`src/rtl/acc_alu_sequencer.sv`:
```
// acc_alu_sequencer: runs small programs from a 16-byte local store against an
// 8-bit accumulator. Host loads bytes and pulses start while IDLE; the block
// alternates FETCH/EXEC until HALT or the step limit, then pulses done.
// Handshake: prog_we and start are single-cycle strobes accepted only in IDLE;
// done is a one-cycle completion pulse; busy covers FETCH and EXEC.
module acc_alu_sequencer #(
    parameter int ADDR_W    = 4,
    parameter int MAX_STEPS = 256
) (
    input  logic              clk,
    input  logic              rst,
    input  logic              prog_we,
    input  logic [ADDR_W-1:0] prog_addr,
    input  logic [7:0]        prog_data,
    input  logic              start,
    output logic              busy,
    output logic              done,
    output logic              err,
    output logic [7:0]        acc,
    output logic [ADDR_W-1:0] pc
);

    localparam int DEPTH  = 1 << ADDR_W;
    localparam int STEP_W = $clog2(MAX_STEPS + 1);

    localparam logic [3:0] OP_NOP  = 4'b0000;
    localparam logic [3:0] OP_ADD  = 4'b0001;
    localparam logic [3:0] OP_SUB  = 4'b0010;
    localparam logic [3:0] OP_AND  = 4'b0011;
    localparam logic [3:0] OP_OR   = 4'b0100;
    localparam logic [3:0] OP_NOT  = 4'b0101;
    localparam logic [3:0] OP_LDI  = 4'b0110;
    localparam logic [3:0] OP_JNZ  = 4'b0111;
    localparam logic [3:0] OP_HALT = 4'b1111;

    typedef enum logic [1:0] {
        S_IDLE  = 2'd0,
        S_FETCH = 2'd1,
        S_EXEC  = 2'd2,
        S_DONE  = 2'd3
    } state_t;

    state_t              state_q, state_d;
    logic [7:0]          acc_q, acc_d;
    logic [ADDR_W-1:0]   pc_q, pc_d;
    logic [7:0]          ir_q, ir_d;
    logic [STEP_W-1:0]   step_q, step_d;
    logic                err_q, err_d;
    logic                busy_q, busy_d;
    logic                done_q, done_d;

    logic [7:0]          mem [DEPTH];
    logic                mem_we;
    logic [7:0]          imm;
    logic [3:0]          op;

    assign mem_we = (state_q == S_IDLE) && prog_we;
    assign imm    = {4'b0000, ir_q[7:4]};
    assign op     = ir_q[3:0];

    // Program store: no reset so contents survive rst; writes only while IDLE.
    always_ff @(posedge clk) begin
        if (mem_we) begin
            mem[prog_addr] <= prog_data;
        end
    end

    // Next-state and datapath decode for the sequencer.
    always_comb begin
        state_d = state_q;
        acc_d   = acc_q;
        pc_d    = pc_q;
        ir_d    = ir_q;
        step_d  = step_q;
        err_d   = err_q;
        case (state_q)
            S_IDLE: begin
                if (start) begin
                    acc_d   = 8'h00;
                    pc_d    = '0;
                    step_d  = '0;
                    err_d   = 1'b0;
                    state_d = S_FETCH;
                end
            end
            S_FETCH: begin
                ir_d    = mem[pc_q];
                pc_d    = pc_q + ADDR_W'(1);
                state_d = S_EXEC;
            end
            S_EXEC: begin
                step_d = step_q + STEP_W'(1);
                case (op)
                    OP_NOP: ;
                    OP_ADD: acc_d = acc_q + imm;
                    OP_SUB: acc_d = acc_q - imm;
                    OP_AND: acc_d = acc_q & imm;
                    OP_OR:  acc_d = acc_q | imm;
                    OP_NOT: acc_d = ~acc_q;
                    OP_LDI: acc_d = imm;
                    OP_JNZ: begin
                        if (acc_q != 8'h00) begin
                            pc_d = ADDR_W'(ir_q[7:4]);
                        end
                    end
                    default: ;
                endcase
                if (op == OP_HALT) begin
                    state_d = S_DONE;
                end else if (step_q == STEP_W'(MAX_STEPS - 1)) begin
                    // Runaway guard: this was the last allowed step.
                    err_d   = 1'b1;
                    state_d = S_DONE;
                end else begin
                    state_d = S_FETCH;
                end
            end
            S_DONE: begin
                state_d = S_IDLE;
            end
            default: begin
                state_d = S_IDLE;
            end
        endcase
        busy_d = (state_d == S_FETCH) || (state_d == S_EXEC);
        done_d = (state_d == S_DONE);
    end

    // State and registered outputs; rst aborts any run immediately.
    always_ff @(posedge clk or posedge rst) begin
        if (rst) begin
            state_q <= S_IDLE;
            acc_q   <= 8'h00;
            pc_q    <= '0;
            ir_q    <= 8'h00;
            step_q  <= '0;
            err_q   <= 1'b0;
            busy_q  <= 1'b0;
            done_q  <= 1'b0;
        end else begin
            state_q <= state_d;
            acc_q   <= acc_d;
            pc_q    <= pc_d;
            ir_q    <= ir_d;
            step_q  <= step_d;
            err_q   <= err_d;
            busy_q  <= busy_d;
            done_q  <= done_d;
        end
    end

    assign busy = busy_q;
    assign done = done_q;
    assign err  = err_q;
    assign acc  = acc_q;
    assign pc   = pc_q;

endmodule
```
`config.mk`:
```
export PLATFORM = ihp-sg13g2
export DESIGN_NAME = acc_alu_sequencer
export DESIGN_NICKNAME = d
export VERILOG_FILES = /design/src/rtl/acc_alu_sequencer.sv
export SDC_FILE = /design/constraint.sdc
export NUM_CORES = 1
export LEC_CHECK = 0
export BUFFER_PORTS_ARGS = -buffer_cell sg13g2_buf_1
export CORE_MARGIN = 24
export CORE_UTILIZATION = 50
export CTS_CLUSTER_SIZE = 4
export DETAILED_ROUTE_END_ITERATION = 8
export PLACE_DENSITY = 0.72
export REMOVE_ABC_BUFFERS = 1
export SLEW_MARGIN = 25
export SYNTH_ARGS = -nofsm -noshare
export SYNTH_HDL_FRONTEND = slang
export SYNTH_SLANG_ARGS = --single-unit
```
`constraint.sdc`:
```
create_clock -name clk -period 1.6 [get_ports clk]
set_input_delay 0.08 -clock clk [delete_from_list [all_inputs] [get_ports clk]]
set_output_delay 0.08 -clock clk [all_outputs]
set_load 0.02 [all_outputs]
```
`ihp-sg13g2_excerpts/config.mk`:
```
# Excerpt of ihp-sg13g2/config.mk
# The design's config.mk overrides what is set with ?=.
export DONT_USE_CELLS += \
sg13g2_lgcp_1 \
sg13g2_sighold \
sg13g2_slgcp_1 \
sg13g2_dfrbp_2
export MIN_ROUTING_LAYER    ?= Metal2
export MAX_ROUTING_LAYER    ?= Metal5
```
`ihp-sg13g2_excerpts/tech.lef`:
```
# Excerpt of ihp-sg13g2/lef/sg13g2_tech.lef
LAYER Metal1
  TYPE ROUTING ;
  DIRECTION HORIZONTAL ;
  PITCH 0.42 ;
  WIDTH 0.16 ;
END Metal1
LAYER Metal2
  TYPE ROUTING ;
  DIRECTION VERTICAL ;
  PITCH 0.48 ;
  WIDTH 0.20 ;
END Metal2
LAYER Metal3
  TYPE ROUTING ;
  DIRECTION HORIZONTAL ;
  PITCH 0.42 ;
  WIDTH 0.20 ;
END Metal3
LAYER Metal4
  TYPE ROUTING ;
  DIRECTION VERTICAL ;
  PITCH 0.48 ;
  WIDTH 0.20 ;
END Metal4
LAYER Metal5
  TYPE ROUTING ;
  DIRECTION HORIZONTAL ;
  PITCH 0.42 ;
  WIDTH 0.20 ;
END Metal5
# Excerpt of ihp-sg13g2/lef/sg13g2_stdcell.lef
SITE CoreSite
  CLASS CORE ;
  SIZE 0.48 BY 3.78 ;
END CoreSite
```
`ihp-sg13g2_excerpts/setRC.tcl`:
```
# Excerpt of ihp-sg13g2/setRC.tcl
# Resistance in kohm and capacitance in pF, per um of wire. Final timing uses extracted values instead.
set_layer_rc -layer Metal2 -resistance 2.53519E-03 -capacitance 1.69121E-04
set_layer_rc -layer Metal3 -resistance 1.54329E-03 -capacitance 1.82832E-04
set_layer_rc -layer Metal4 -resistance 6.31424E-04 -capacitance 1.66454E-04
set_layer_rc -layer Metal5 -resistance 6.84051E-04 -capacitance 8.57431E-05
set_wire_rc -signal -resistance 2.07259E-03 -capacitance 1.73072E-04
set_wire_rc -clock -resistance 2.48603E-03 -capacitance 1.44812E-04
```
`ihp-sg13g2_excerpts/cells.lib`:
```
/* Excerpt of the cell library that the flow read, with its values unchanged. It holds, for a
   selection of cell families, the type with the most total area after synthesis of the first run.
   Some cells of the worst setup path after layout of the first run are included. Some of that
   path's arcs have their delay table, with only the index points near the path's slews and loads.
   Where several tables fit an arc's edges, the slowest sets its delay; tables that set no delay on
   this path are left out. Other cells, attributes and tables are omitted. */
/* ihp-sg13g2/lib/sg13g2_stdcell_typ_1p20V_25C.lib */
library (sg13g2_stdcell_typ_1p20V_25C) {
  delay_model : table_lookup;
  capacitive_load_unit (1,pf);
  leakage_power_unit : "1pW";
  time_unit : "1ns";
  voltage_unit : "1V";
  input_threshold_pct_fall : 50;
  input_threshold_pct_rise : 50;
  nom_temperature : 25;
  nom_voltage : 1.2;
  output_threshold_pct_fall : 50;
  output_threshold_pct_rise : 50;
  slew_lower_threshold_pct_fall : 20;
  slew_lower_threshold_pct_rise : 20;
  slew_upper_threshold_pct_fall : 80;
  slew_upper_threshold_pct_rise : 80;
  operating_conditions (sg13g2_stdcell_typ_1p20V_25C) {
    process : 1;
    temperature : 25;
    voltage : 1.2;
  }
  lu_table_template (TIMING_DELAY_7x7ds1) {
    variable_1 : input_net_transition;
    variable_2 : total_output_net_capacitance;
  }
  cell (sg13g2_a21o_1) {
    area : 12.7008;
    pin (X) {
      direction : "output";
      function : "((A1*A2)+B1)";
      timing () {
        related_pin : "A2";
        timing_sense : positive_unate;
        timing_type : combinational;
        when : "!B1";
        cell_fall (TIMING_DELAY_7x7ds1) {
          index_1 ("0.0186, 0.0966");
          index_2 ("0.001, 0.0234");
          values ( \
            "0.100553, 0.165033", \
            "0.131804, 0.196942" \
          );
        }
      }
    }
    pin (A1) {
      direction : "input";
      capacitance : 0.00271758;
    }
    pin (A2) {
      direction : "input";
      capacitance : 0.00280734;
    }
    pin (B1) {
      direction : "input";
      capacitance : 0.00263163;
    }
  }
  cell (sg13g2_buf_1) {
    area : 7.2576;
    cell_leakage_power : 110.317;
    pin (X) {
      direction : "output";
      function : "A";
    }
    pin (A) {
      direction : "input";
      capacitance : 0.00226339;
    }
  }
  cell (sg13g2_dfrbpq_1) {
    area : 48.9888;
    cell_leakage_power : 510.516;
    pin (Q) {
      direction : "output";
      function : "IQ";
      timing () {
        related_pin : "CLK";
        timing_sense : non_unate;
        timing_type : rising_edge;
        cell_fall (TIMING_DELAY_7x7ds1) {
          index_1 ("0.0186, 0.0966");
          index_2 ("0.001, 0.0234");
          values ( \
            "0.154285, 0.209118", \
            "0.191894, 0.246853" \
          );
        }
      }
    }
    pin (CLK) {
      direction : "input";
      capacitance : 0.00276968;
    }
    pin (D) {
      direction : "input";
      capacitance : 0.00141962;
    }
    pin (RESET_B) {
      direction : "input";
      capacitance : 0.00508666;
    }
    ff (IQ,IQN) {
      clear : "RESET_B'";
      clocked_on : "CLK";
      next_state : "D";
    }
  }
  cell (sg13g2_mux2_1) {
    area : 18.144;
    cell_leakage_power : 246.339;
    pin (X) {
      direction : "output";
      function : "(!S*A0)+(S*A1)";
    }
    pin (A0) {
      direction : "input";
      capacitance : 0.00278055;
    }
    pin (A1) {
      direction : "input";
      capacitance : 0.00288461;
    }
    pin (S) {
      direction : "input";
      capacitance : 0.00505031;
    }
  }
  cell (sg13g2_nand3b_1) {
    area : 12.7008;
    pin (Y) {
      direction : "output";
      function : "!(!A_N*B*C)";
      timing () {
        related_pin : "B";
        timing_sense : negative_unate;
        timing_type : combinational;
        cell_fall (TIMING_DELAY_7x7ds1) {
          index_1 ("0.0186, 0.0966");
          index_2 ("0.001, 0.0234");
          values ( \
            "0.0562315, 0.19242", \
            "0.0810279, 0.225939" \
          );
        }
      }
    }
    pin (A_N) {
      direction : "input";
      capacitance : 0.00222256;
    }
    pin (B) {
      direction : "input";
      capacitance : 0.00297309;
    }
    pin (C) {
      direction : "input";
      capacitance : 0.00298984;
    }
  }
  cell (sg13g2_nor2_1) {
    area : 7.2576;
    cell_leakage_power : 82.9235;
    pin (Y) {
      direction : "output";
      function : "!(A+B)";
    }
    pin (A) {
      direction : "input";
      capacitance : 0.00304068;
    }
    pin (B) {
      direction : "input";
      capacitance : 0.00291906;
    }
  }
  cell (sg13g2_o21ai_1) {
    area : 9.072;
    cell_leakage_power : 126.64;
    pin (Y) {
      direction : "output";
      function : "!((A1+A2)*B1)";
      timing () {
        related_pin : "A1";
        timing_sense : negative_unate;
        timing_type : combinational;
        cell_fall (TIMING_DELAY_7x7ds1) {
          index_1 ("0.0186, 0.0966");
          index_2 ("0.001, 0.0234");
          values ( \
            "0.0463427, 0.141384", \
            "0.0732122, 0.176555" \
          );
        }
      }
    }
    pin (A1) {
      direction : "input";
      capacitance : 0.00337155;
    }
    pin (A2) {
      direction : "input";
      capacitance : 0.0033406;
    }
    pin (B1) {
      direction : "input";
      capacitance : 0.00320963;
    }
  }
}
```
# Use of the excerpt's cells after synthesis of the first run
# synth_cell_usage
cell,n,total_area_um2
dfrbpq_1,162,7936.2
mux2_1,133,2413.2
buf_1,53,384.7
o21ai_1,42,381.0
nor2_1,36,261.3
a21o_1,8,101.6
nand3b_1,2,25.4
other types (25),237,3508.5
all cells,673,15011.8

# Cell delays on the worst setup path of the routed design of the first run
# Loads are pin plus wire capacitance. Wire resistance can move a delay away from a plain table lookup.
# layout_path_start
path_kind,flip-flop to flip-flop
launch_clock_arrival_ns,0.3678
# layout_path_arcs
cell,pins,edge_in_out,input_wire_delay_ns,in_slew_ns,load_pF,arc_delay_ns,t_out_ns
dfrbpq_1,CLK->Q,rise->fall,0.0000,0.0264,0.0176,0.1986,0.5664
buf_4,A->X,fall->fall,0.0001,0.0618,0.0375,0.1082,0.6746
nor2b_2,B_N->Y,fall->fall,0.0010,0.0430,0.0201,0.1065,0.7821
nor4_2,D->Y,fall->rise,0.0003,0.0503,0.0079,0.1139,0.8963
o21ai_1,A2->Y,rise->fall,0.0001,0.1278,0.0155,0.1407,1.0370
a22oi_1,B2->Y,fall->rise,0.0002,0.1144,0.0057,0.1107,1.1480
nand3b_1,B->Y,rise->fall,0.0001,0.0905,0.0096,0.1345,1.2826
buf_2,A->X,fall->fall,0.0001,0.1068,0.0217,0.1289,1.4116
nor2b_2,A->Y,fall->rise,0.0002,0.0469,0.0150,0.0813,1.4931
and3_1,B->X,rise->rise,0.0001,0.0803,0.0060,0.1404,1.6336
o21ai_1,A1->Y,rise->fall,0.0000,0.0449,0.0058,0.0763,1.7100
a21o_1,A2->X,fall->fall,0.0001,0.0606,0.0027,0.1224,1.8324
# layout_path_end
arrival_ns,1.8324
required_time_ns,1.8555
path_slack_ns,0.0230

==> results_dict.tcl, run 1 <==
set metrics [dict create \
    hold-path-cell-count 3 \
    cp_data_arrival_time_ns 1.83 \
    yosys.cell_types.count 32 \
    clock_sinks 162 \
    antenna_cells_inserted 0 \
    grt_pass1_wl_microns 41400 \
    min_delay_worst_endpoint "mem[5][0]" \
    fanout_violations 1 \
    synth_sequential_area_ratio_pct 52.9 \
    cp_data_required_time_ns 1.86 \
    synth_comb_area_leader "multiplexers" \
    path_cells "buf_4 -> nor2b_2 -> nor4_2 -> o21ai_1 -> a22oi_1 -> nand3b_1 -> buf_2 -> nor2b_2 -> and3_1 -> o21ai_1 -> a21o_1" \
    final_global_route_overflow_total 0 \
    initial_core_utilization_pct 51.1 \
    layout.filler_cells 1387 \
    maxClockFrequency_mhz 634 \
    grt_antenna_before_repair 0 \
    rsz0062_at_grt "yes" \
    drt-wirelength-per-cell_microns 29.0 \
    post-route-drc-count 0 \
    proportion_of_synthesized_area_in_mux_cells_pct 26.2 \
    placement.setup.worst_slack_ns -0.00872 \
    syn-instance-count 673 \
    synthXorXnorAreaFrac_pct 1.45 \
    well_tap_count 0 \
    synth_top_flop_cell "sg13g2_dfrbpq_1" \
    cts-buffers-inserted 49 \
    grt_pass1_vias 5971 \
    cts_root_buffer "sg13g2_buf_8" \
    cap_viol_max_count 0 \
    floorplan.core_area_sq_um 29400 \
    mean_number_of_vias_per_cell 6.24 \
    post_synth_main_area_contributors "sg13g2_dfrbpq_1 (53%), sg13g2_mux2_1 (16%), sg13g2_mux4_1 (10%), sg13g2_buf_1 (2.6%), sg13g2_o21ai_1 (2.5%)" \
    grt_start_max_net_pins 17 \
    failing_checks "fanout limit" \
    detailroute.via_count 5693 \
    endpoint_kind "flip-flop" \
    cellPowerDensity_nw_per_um2 957 \
    tns_ns 0 \
    nNetsFinal 928 \
    placement.io_buffers 30 \
    timing.rr.end "acc[7]" \
    detailedRoute.firstPassIterationCount 5 \
    grt.total_usage_pct 7.40 \
    placed_cell_count 842 \
    die-area_sq_um 49000 \
    chipHeight_microns 221 \
    static_leakage_nw 848 \
    worst_path_largest_cell_delay_ns 0.20 \
    min_period_ns 1.58 \
    route.final.wire_length_microns 26500 \
    start_kind "flip-flop" \
    synthesis.area_sq_um 15000 \
    place_hpwl_microns 19800 \
    synth_area_per_cell_sq_um 22.3 \
    worstPathMaxFanout 8 \
    path_delay_family "simple AND/OR/NAND/NOR gates" \
    worstMarginPinSlew_ns 0.349 \
    drt_iter0_drc 260 \
    synth-compound-area-share_pct 5.56 \
    netlist.top_cell.by_area "sg13g2_dfrbpq_1" \
    relSlewSlack_pct 86.1 \
    gp_congestion 0.509 \
    run_status "finished with violations" \
    final_max_slew_viol_count 0 \
    synthMostInstantiatedCell "sg13g2_dfrbpq_1" \
    cts_tree "done" \
    final_hold_viol_count 0 \
    design_power_total_mw 17.2 \
    fin_worst_skew_ns 0.0119 \
    timing.hold.worst.class "primary input to flip-flop" \
    cpMaxStageDelayCell "sg13g2_dfrbpq_1" \
    rr_startpoint "ir_q[5]" \
    die_width_microns 221 \
    timing.final.crit_share_pct 98.6 \
    cts_buffer_depth 3 \
    hp-start "prog_data[0]" \
    timing.final.ws_setup_ns 0.0230 \
    finalNonFillerCells 912 \
    floorplan.rows 45 \
    antenna_left 0 \
    reg2regPathDepth 11 \
    path_class "flip-flop to flip-flop" \
    worst_skew_pair_later_pin_latency_ns 0.38 \
    boundaryPins 31 \
    setup_viol_count_final 0 \
    yosysTopAreaCellShare_pct 52.9 \
    synth_seq_cells 162 \
    yosys.area_share.simple_pct 8.99 \
    cts_htree_levels 5 \
    critPathBufInv 2 \
    synth-warning-count 1 \
    drive_gt1_share_pct 11.0 \
    power.ir.vdd_worst_mv 17.7 \
    area_growth_pct 19.6 \
    ff_to_ff_setup_slack_ns 0.02 \
    synth.cells.most_frequent "sg13g2_dfrbpq_1 (162), sg13g2_mux2_1 (133), sg13g2_buf_1 (53)" \
    cts.reportedPaths.clkPinSlew_ns 0.03 \
]
==> worst max path at each step <==
stage / startpoint / to / slack [ns] / cells past startpoint
finish: ir_q[5] / acc[7] / 0.02 / 11
floorplan: pc[0] / ir_q[0] / -0.40 / 3
global placement: ir_q[2] / acc[5] / 0.06 / 11
global route: ir_q[5] / acc[7] / -0.04 / 11
detailed placement: ir_q[5] / acc[5] / -0.009 / 11
CTS: ir_q[5] / acc[5] / 0.002 / 11
==> power by group <==
group	switching (mW)	internal, mW
registers	0.631	7.60
logic	2.11	2.57
clock network	1.31	2.97
total	4.05	13.1
==> layout make-up <==
type                    instances  area, sq um  share of cell area, %
clock buffers                  49         1500                   8.38
clock inverters                 2         10.9                 0.0606
inverters                      16         87.1                  0.485
multi-input cells             424         6390                   35.6
flip-flops and latches        162         7940                   44.2
tie cells                     128          929                   5.17
repair buffers                131         1100                   6.11
==> cell families (layout without fill, tap and decap cells) <==
logic type	after synthesis	count (layout)
other	1	128
multiplexers	173	173
AND/OR/NAND/NOR	153	153
buffers and inverters	86	198
XOR/XNOR	15	15
AO/OA/AOI/OAI	83	83
flip-flops	162	162
==> sequential cells by signal, summed over array words and instances (netlist names) <==
signal and flops:
mem 128, busy 1, step_q 9, pc 4, state_q 2, done 1
acc 8, ir_q 8, err 1
==> timing repair <==
action | CTS | global route
gates resized for setup | 0 | 18
hold buffers | 7 | 0
setup buffers | 0 | 12
setup endpoints to repair | 0 | 26
hold endpoints to repair | 22 | 0
==> routing by layer <==
metal / track usage, % / up-vias / routed length, microns
Metal5: 0 / - / 0
Metal4: 0.145 / 0 / 744
Metal3: 11.2 / 150 / 11100
Metal2: 19.1 / 2620 / 14600
Metal1: - / 2923 / -
==> worst min-delay path, cell delays in order <==
cell           delay, ns
sg13g2_buf_1        0.06
sg13g2_buf_1        0.14
sg13g2_mux2_1       0.14
==> cell usage in the layout, fill, tap and decap left out, types with 24 or more instances in the layout <==
cell type / instances
sg13g2_dfrbpq_1: 158
sg13g2_nand2_1: 35
sg13g2_nor2_1: 35
sg13g2_buf_2: 24
sg13g2_buf_8: 35
sg13g2_buf_1: 97
sg13g2_o21ai_1: 42
sg13g2_mux2_1: 133
sg13g2_mux4_1: 40
sg13g2_tiehi: 128
==> metrics by stage <==
| step | utilization, % | hold slack (ns) | cell area [sq um] |
|---|---|---|---|
| floorplan | - | 0.209 | 15300 |
| global placement | 55.0 | 0.289 | 16200 |
| detailed placement | 55.0 | 0.291 | 16200 |
| CTS | 60.5 | 0.0698 | 17800 |
| global route | 61.1 | 0.0795 | 18000 |
| finish | 61.1 | 0.0858 | 18000 |
Note: power is estimated with default switching activity, not from simulation.
==> run 2, diff against run 1 <==
Settings changed: HOLD_SLACK_MARGIN from default to 0.12.
==> run 2 against run 1 <==
Compared with the run above:
- the run still ends with fanout limit unresolved
- sequential cell count unchanged
- combinational power about the same
- sequential share of layout area decreased by 0.24 points
- clock power about the same
- non-clock buffer count increased by 6
- register-to-register slack about the same
- count of clock-buffer cells in the layout unchanged
- fmax about the same
- critical path type unchanged
- largest power group unchanged
- highest routed layer is now Metal5
==> results_dict.tcl, run 2 (synthesis results as in run 1) <==
set metrics [dict create \
    run_status "finished with violations" \
    failing_checks "fanout limit" \
    setup_viol_count_final 0 \
    worstMarginPinSlew_ns 0.347 \
    cts-buffers-inserted 49 \
    endpoint "acc[5]" \
    endpoint_kind "flip-flop" \
    clock_power_share_pct 24.9 \
    largest_register_ffs 128 \
    relSlewSlack_pct 86.2 \
    drt_iter0_drc 245 \
    combined_area_of_the_multi_input_logic_cells_sq_um 6390 \
    fin_worst_skew_ns 0.00906 \
    ff_to_ff_setup_slack_ns 0.02 \
    combinationalPowerShare_pct 27.2 \
    p_int_mw 13.1 \
    maxClockFrequency_mhz 635 \
    detailedRoute.firstPassIterationCount 4 \
    worstPathMaxFanout 8 \
    timing.rr.end "acc[5]" \
    total_switching_power_mw 4.05 \
    registers.top_by_ff_count "mem" \
    placement.io_buffers 30 \
    cellPowerDensity_nw_per_um2 952 \
    seqPwrFrac_pct 47.9 \
    boundaryPins 31 \
    worst_skew_pair_later_pin_latency_ns 0.37 \
    cp-startpoint "ir_q[5]" \
    floorplan.rows 45 \
    die-area_sq_um 49000 \
    die_width_microns 221 \
    route.final.wire_length_microns 26500 \
    power.ir.vdd_worst_mv 17.6 \
    path_class "flip-flop to flip-flop" \
    cap_viol_max_count 0 \
    fin_hold_ws_ns 0.190 \
    switching_share_pct 23.5 \
    final_global_route_overflow_total 0 \
    nNetsFinal 934 \
    timing.hold.worst.class "primary input to flip-flop" \
    layout.filler_cells 1380 \
    design_power_total_mw 17.2 \
    fanout_violations 1 \
    well_tap_count 0 \
    reg2regPathDepth 11 \
    start_kind "flip-flop" \
    drt-wirelength-per-cell_microns 28.8 \
    largestRegisters "mem (128), step_q (9)" \
    grt_antenna_before_repair 0 \
    layout.cells.most_common_list "sg13g2_dfrbpq_1 (158), sg13g2_mux2_1 (133), sg13g2_tiehi (128)" \
    rsz0062_at_grt "yes" \
    grt_pass1_vias 5998 \
    grt_pass1_wl_microns 41600 \
    cts_buffer_depth 3 \
    grt_start_max_net_pins 17 \
    cts_htree_levels 5 \
    final_max_slew_viol_count 0 \
    rr_startpoint "ir_q[5]" \
    cts_tree "done" \
    antenna_left 0 \
    final_common_cell "sg13g2_dfrbpq_1" \
    mean_number_of_vias_per_cell 6.23 \
    cp_data_arrival_time_ns 1.83 \
    tns_ns 0 \
    cts_root_buffer "sg13g2_buf_8" \
    detailroute.via_count 5720 \
    sequential_cell_area_sq_um 7940 \
    drive_gt1_share_pct 10.9 \
    final_hold_viol_count 0 \
    antenna_cells_inserted 0 \
    cts.reportedPaths.clkPinSlew_ns 0.03 \
    grt.total_usage_pct 7.42 \
    place_hpwl_microns 19800 \
    gp_congestion 0.509 \
    area_growth_pct 20.3 \
    min_period_ns 1.58 \
    floorplan.core_area_sq_um 29400 \
    timing.final.crit_share_pct 98.5 \
    chipHeight_microns 221 \
    static_leakage_nw 845 \
    initial_core_utilization_pct 51.1 \
    cp_data_required_time_ns 1.85 \
    clock_sinks 162 \
    post-route-drc-count 0 \
]
run 2: changes by cell type in the layout (fill, tap and decap cells not counted):
cell / previous run / this run
sg13g2_dlygate4sd3_1: 7 / 13
run 2: routing by layer:
metal   vias to the layer above  part of all wire (%)  routed length, microns  global-route usage (%)
Metal2                     2628                    55                   14400                    19.2
Metal5                        -                 0.091                      24                       0
Metal1                     2933                     -                       -                       -
Metal3                      157                    42                   11100                    11.2
Metal4                        2                   3.4                     900                   0.145
run 2: worst min path at each step:
stage | from | to | slack [ns] | depth (start not counted)
detailed placement | step_q[3] | step_q[3] | 0.29 | 1
global placement | step_q[3] | step_q[3] | 0.29 | 1
finish | prog_addr[1] | mem[2][3] | 0.19 | 4
floorplan | prog_data[0] | mem[4][0] | 0.21 | 1
CTS | prog_addr[1] | mem[2][3] | 0.13 | 4
global route | prog_addr[0] | mem[1][3] | 0.15 | 4
run 2: repair_timing:
action	CTS	global route
setup endpoints to repair	0	27
resized for setup	0	18
setup buffers	0	12
hold buffers	13	0
endpoints found under the hold margin	97	0
run 2: power groups by stage:
| stage | Clock (mW) | Combinational [mW] | Sequential (mW) |
|---|---|---|---|
| floorplan | 0 | 3.19 | 8.37 |
| global placement | 0 | 4.33 | 8.20 |
| detailed placement | 0 | 4.45 | 8.28 |
| CTS | 4.32 | 4.51 | 8.23 |
| global route | 4.50 | 5.06 | 8.37 |
| finish | 4.28 | 4.68 | 8.23 |
run 2: worst max-delay path, cell delays in order, from the launching register on:
cell             delay (ns)
sg13g2_dfrbpq_1        0.21
sg13g2_buf_4           0.13
sg13g2_nor2b_2         0.15
sg13g2_nor4_2          0.06
sg13g2_o21ai_1         0.18
sg13g2_nand3_1         0.12
sg13g2_nand3b_1        0.08
sg13g2_buf_2           0.11
sg13g2_nor2b_2         0.05
sg13g2_mux2_1          0.13
sg13g2_a21o_1          0.12
sg13g2_mux2_1          0.11
run 2: cell type report:
| cell class | count | area share, % |
|---|---|---|
| flip-flops and latches | 162 | 44.0 |
| multi-input cells | 424 | 35.4 |
| clock buffers | 49 | 8.33 |
| repair buffers | 137 | 6.62 |
| tie cells | 128 | 5.14 |
| inverters | 16 | 0.482 |
| clock inverters | 2 | 0.0603 |
run 2: metrics by stage:
step                      worst slack (ns)  cells  cell area, sq um  util [%]
after floorplan                     -0.396    730             15300         -
after global placement              0.0573    842             16200      55.0
after detailed placement          -0.00872    842             16200      55.0
after CTS                          0.00233    906             17900      60.8
after global routing               -0.0427    918             18100      61.4
final                               0.0244    918             18100      61.4
==> run 3, diff against run 2 <==
Settings changed: PLACE_DENSITY 0.72 to 0.69.
Clock period 1.6 ns to 1.8 ns, I/O delays scaled along.
==> run 3 against run 2 <==
Compared with the run above:
- the flow still finishes with violations (fanout limit)
- via count shrank 3.9%
- clock power shrank 10%
- non-clock buffer count decreased by 27
- first-iteration DRC count is 1.2% lower
- cell area down 1.6%
- sequential share of layout area rose by 0.66 points
- total power fell by 12%
- hold slack lost 0.013 ns
- sequential cell count did not move
- setup slack better by 0.041 ns
- combinational power decreased by 17%
- sequential power fell by 11%
- largest cell class unchanged
- highest routed layer is now Metal4
==> results_dict.tcl, run 3 (synthesis results as in run 1) <==
set metrics [dict create \
    grt_start_max_net_pins 17 \
    layout.cells.most_common_list "sg13g2_dfrbpq_1 (162), sg13g2_mux2_1 (133), sg13g2_tiehi (128)" \
    cellPowerDensity_nw_per_um2 848 \
    mean_number_of_vias_per_cell 6.17 \
    largest_register_ffs 128 \
    timing.final.crit_share_pct 96.3 \
    worstPathMaxFanout 7 \
    cp_data_arrival_time_ns 1.99 \
    finalNonFillerCells 891 \
    worst_path_most_repeated_cell "sg13g2_mux2_1" \
    placement.io_buffers 30 \
    detailroute.via_count 5497 \
    placedInstanceArea_sq_um 16100 \
    timing.rr.end "acc[5]" \
    die-area_sq_um 49000 \
    design_power_total_mw 15.1 \
    initial_core_utilization_pct 51.1 \
    cts_tree "done" \
    boundaryPins 31 \
    largestRegisters "mem (128), step_q (9)" \
    fin_worst_skew_ns 0.0178 \
    cts-buffers-inserted 49 \
    clock_sinks 162 \
    path_class "flip-flop to flip-flop" \
    ff_to_ff_setup_slack_ns 0.07 \
    power.ir.vdd_worst_mv 13.0 \
    static_leakage_nw 852 \
    metal3_length_microns 11000 \
    chipHeight_microns 221 \
    placed_cell_count 828 \
    grt_pass1_vias 6031 \
    worst_skew_pair_later_pin_latency_ns 0.38 \
    route.final.wire_length_microns 25800 \
    cts_buffer_depth 3 \
    drt_iter0_drc 242 \
    fanout_violations 1 \
    failing_checks "fanout limit" \
    setup_viol_count_final 0 \
    floorplan.rows 45 \
    cp_data_required_time_ns 2.06 \
    layout.cell_area.non_filler_sq_um 17800 \
    nNetsFinal 907 \
    grt_pass1_wl_microns 41000 \
    post-route-drc-count 0 \
    min_period_ns 1.73 \
    final_hold_viol_count 0 \
    final_common_cell "sg13g2_dfrbpq_1" \
    registers.top_by_ff_count "mem" \
    antenna_cells_inserted 0 \
    worst_path_largest_cell_delay_ns 0.25 \
    final_max_slew_viol_count 0 \
    critPathBufInv 1 \
    cts_post_setup_buffers_inserted 0 \
    die_width_microns 221 \
    gp_congestion 0.513 \
    run_status "finished with violations" \
    fin_hold_ws_ns 0.177 \
    layout.filler_cells 1413 \
    relSlewSlack_pct 85.5 \
    drt-wirelength-per-cell_microns 29.0 \
    path_cells "nand2b_1 -> nor4_2 -> o21ai_1 -> a22oi_1 -> nand3b_1 -> buf_1 -> nor2b_2 -> mux2_1 -> a21o_1 -> mux2_1" \
    top_usage_layer "Metal2" \
    drive_gt1_share_pct 8.75 \
    detailedRoute.firstPassIterationCount 4 \
    final_global_route_overflow_total 0 \
    cap_viol_max_count 0 \
    rr_startpoint "ir_q[2]" \
    cts.reportedPaths.clkPinSlew_ns 0.03 \
    routed-wl-metal4_microns 465 \
    maxClockFrequency_mhz 577 \
    grt_util_metal2_pct 18.5 \
    worstMarginPinSlew_ns 0.363 \
    path_delay_family "simple AND/OR/NAND/NOR gates" \
    rsz0062_at_grt "no" \
    min_delay_worst_endpoint "mem[1][4]" \
    start_kind "flip-flop" \
    reg2regPathDepth 10 \
    endpoint_kind "flip-flop" \
    use_metal4_pct 0.0635 \
    grt_antenna_before_repair 0 \
    well_tap_count 0 \
    timing.hold.worst.class "primary input to flip-flop" \
    floorplan.core_area_sq_um 29400 \
    grt.total_usage_pct 7.27 \
    detail_route.wirelength.metal2_microns 14400 \
    use_metal3_pct 11.3 \
    hold-path-cell-count 5 \
    hp-start "prog_we" \
    antenna_left 0 \
    cts_htree_levels 5 \
    area_growth_pct 18.4 \
    place_hpwl_microns 19100 \
    cts_root_buffer "sg13g2_buf_8" \
    final_core_utilization_pct 60.5 \
    cpMaxStageDelayCell "sg13g2_nand2b_1" \
]
-- run 3: worst register-to-register path, stage by stage, from the launching register on --
cell,delay [ns]
sg13g2_dfrbpq_1,0.23
sg13g2_nand2b_1,0.25
sg13g2_nor4_2,0.18
sg13g2_o21ai_1,0.13
sg13g2_a22oi_1,0.11
sg13g2_nand3b_1,0.11
sg13g2_buf_1,0.13
sg13g2_nor2b_2,0.09
sg13g2_mux2_1,0.15
sg13g2_a21o_1,0.14
sg13g2_mux2_1,0.10
-- run 3: layout make-up --
type | count | area (sq um) | share of cell area, %
repair buffers | 110 | 963 | 5.42
clock inverters | 2 | 10.9 | 0.0612
tie cells | 128 | 929 | 5.23
flip-flops and latches | 162 | 7940 | 44.7
multi-input cells | 424 | 6340 | 35.7
inverters | 16 | 87.1 | 0.490
clock buffers | 49 | 1500 | 8.46
-- run 3: repair_timing --
action                     in CTS  in global routing
hold endpoints to repair       73                  0
hold buffers                   12                  0
resized for setup               0                  2
setup endpoints to repair       0                  6
-- run 3: metal layers --
metal / part of all wire [%] / vias to the layer above
Metal5: 0 / -
Metal1: - / 2872
Metal4: 1.8 / 0
Metal3: 42 / 103
Metal2: 56 / 2522
-- run 3: metrics by stage --
| step | setup WS [ns] | TNS [ns] |
|---|---|---|
| 2_1_floorplan | -0.196 | -1.52 |
| 6_report | 0.0657 | 0 |
| 5_1_grt | 0.00565 | 0 |
| 3_3_place_gp | 0.195 | 0 |
| 4_1_cts | 0.111 | 0 |
| 3_5_place_dp | 0.118 | 0 |
-- run 3: worst max path at each step --
stage,startpoint,end,slack (ns),cells past startpoint
after global placement,ir_q[2],acc[7],0.19,10
after floorplan,pc[0],ir_q[0],-0.20,3
after CTS,ir_q[2],acc[5],0.11,10
after detailed placement,ir_q[2],acc[5],0.12,10
final,ir_q[2],acc[5],0.07,10
after global routing,ir_q[4],acc[7],0.006,10
-- run 3: power breakdown --
group / internal, mW / switching [mW] / total (mW)
Combinational: 2.16 / 1.72 / 3.88
Clock: 2.64 / 1.20 / 3.84
Sequential: 6.75 / 0.601 / 7.35
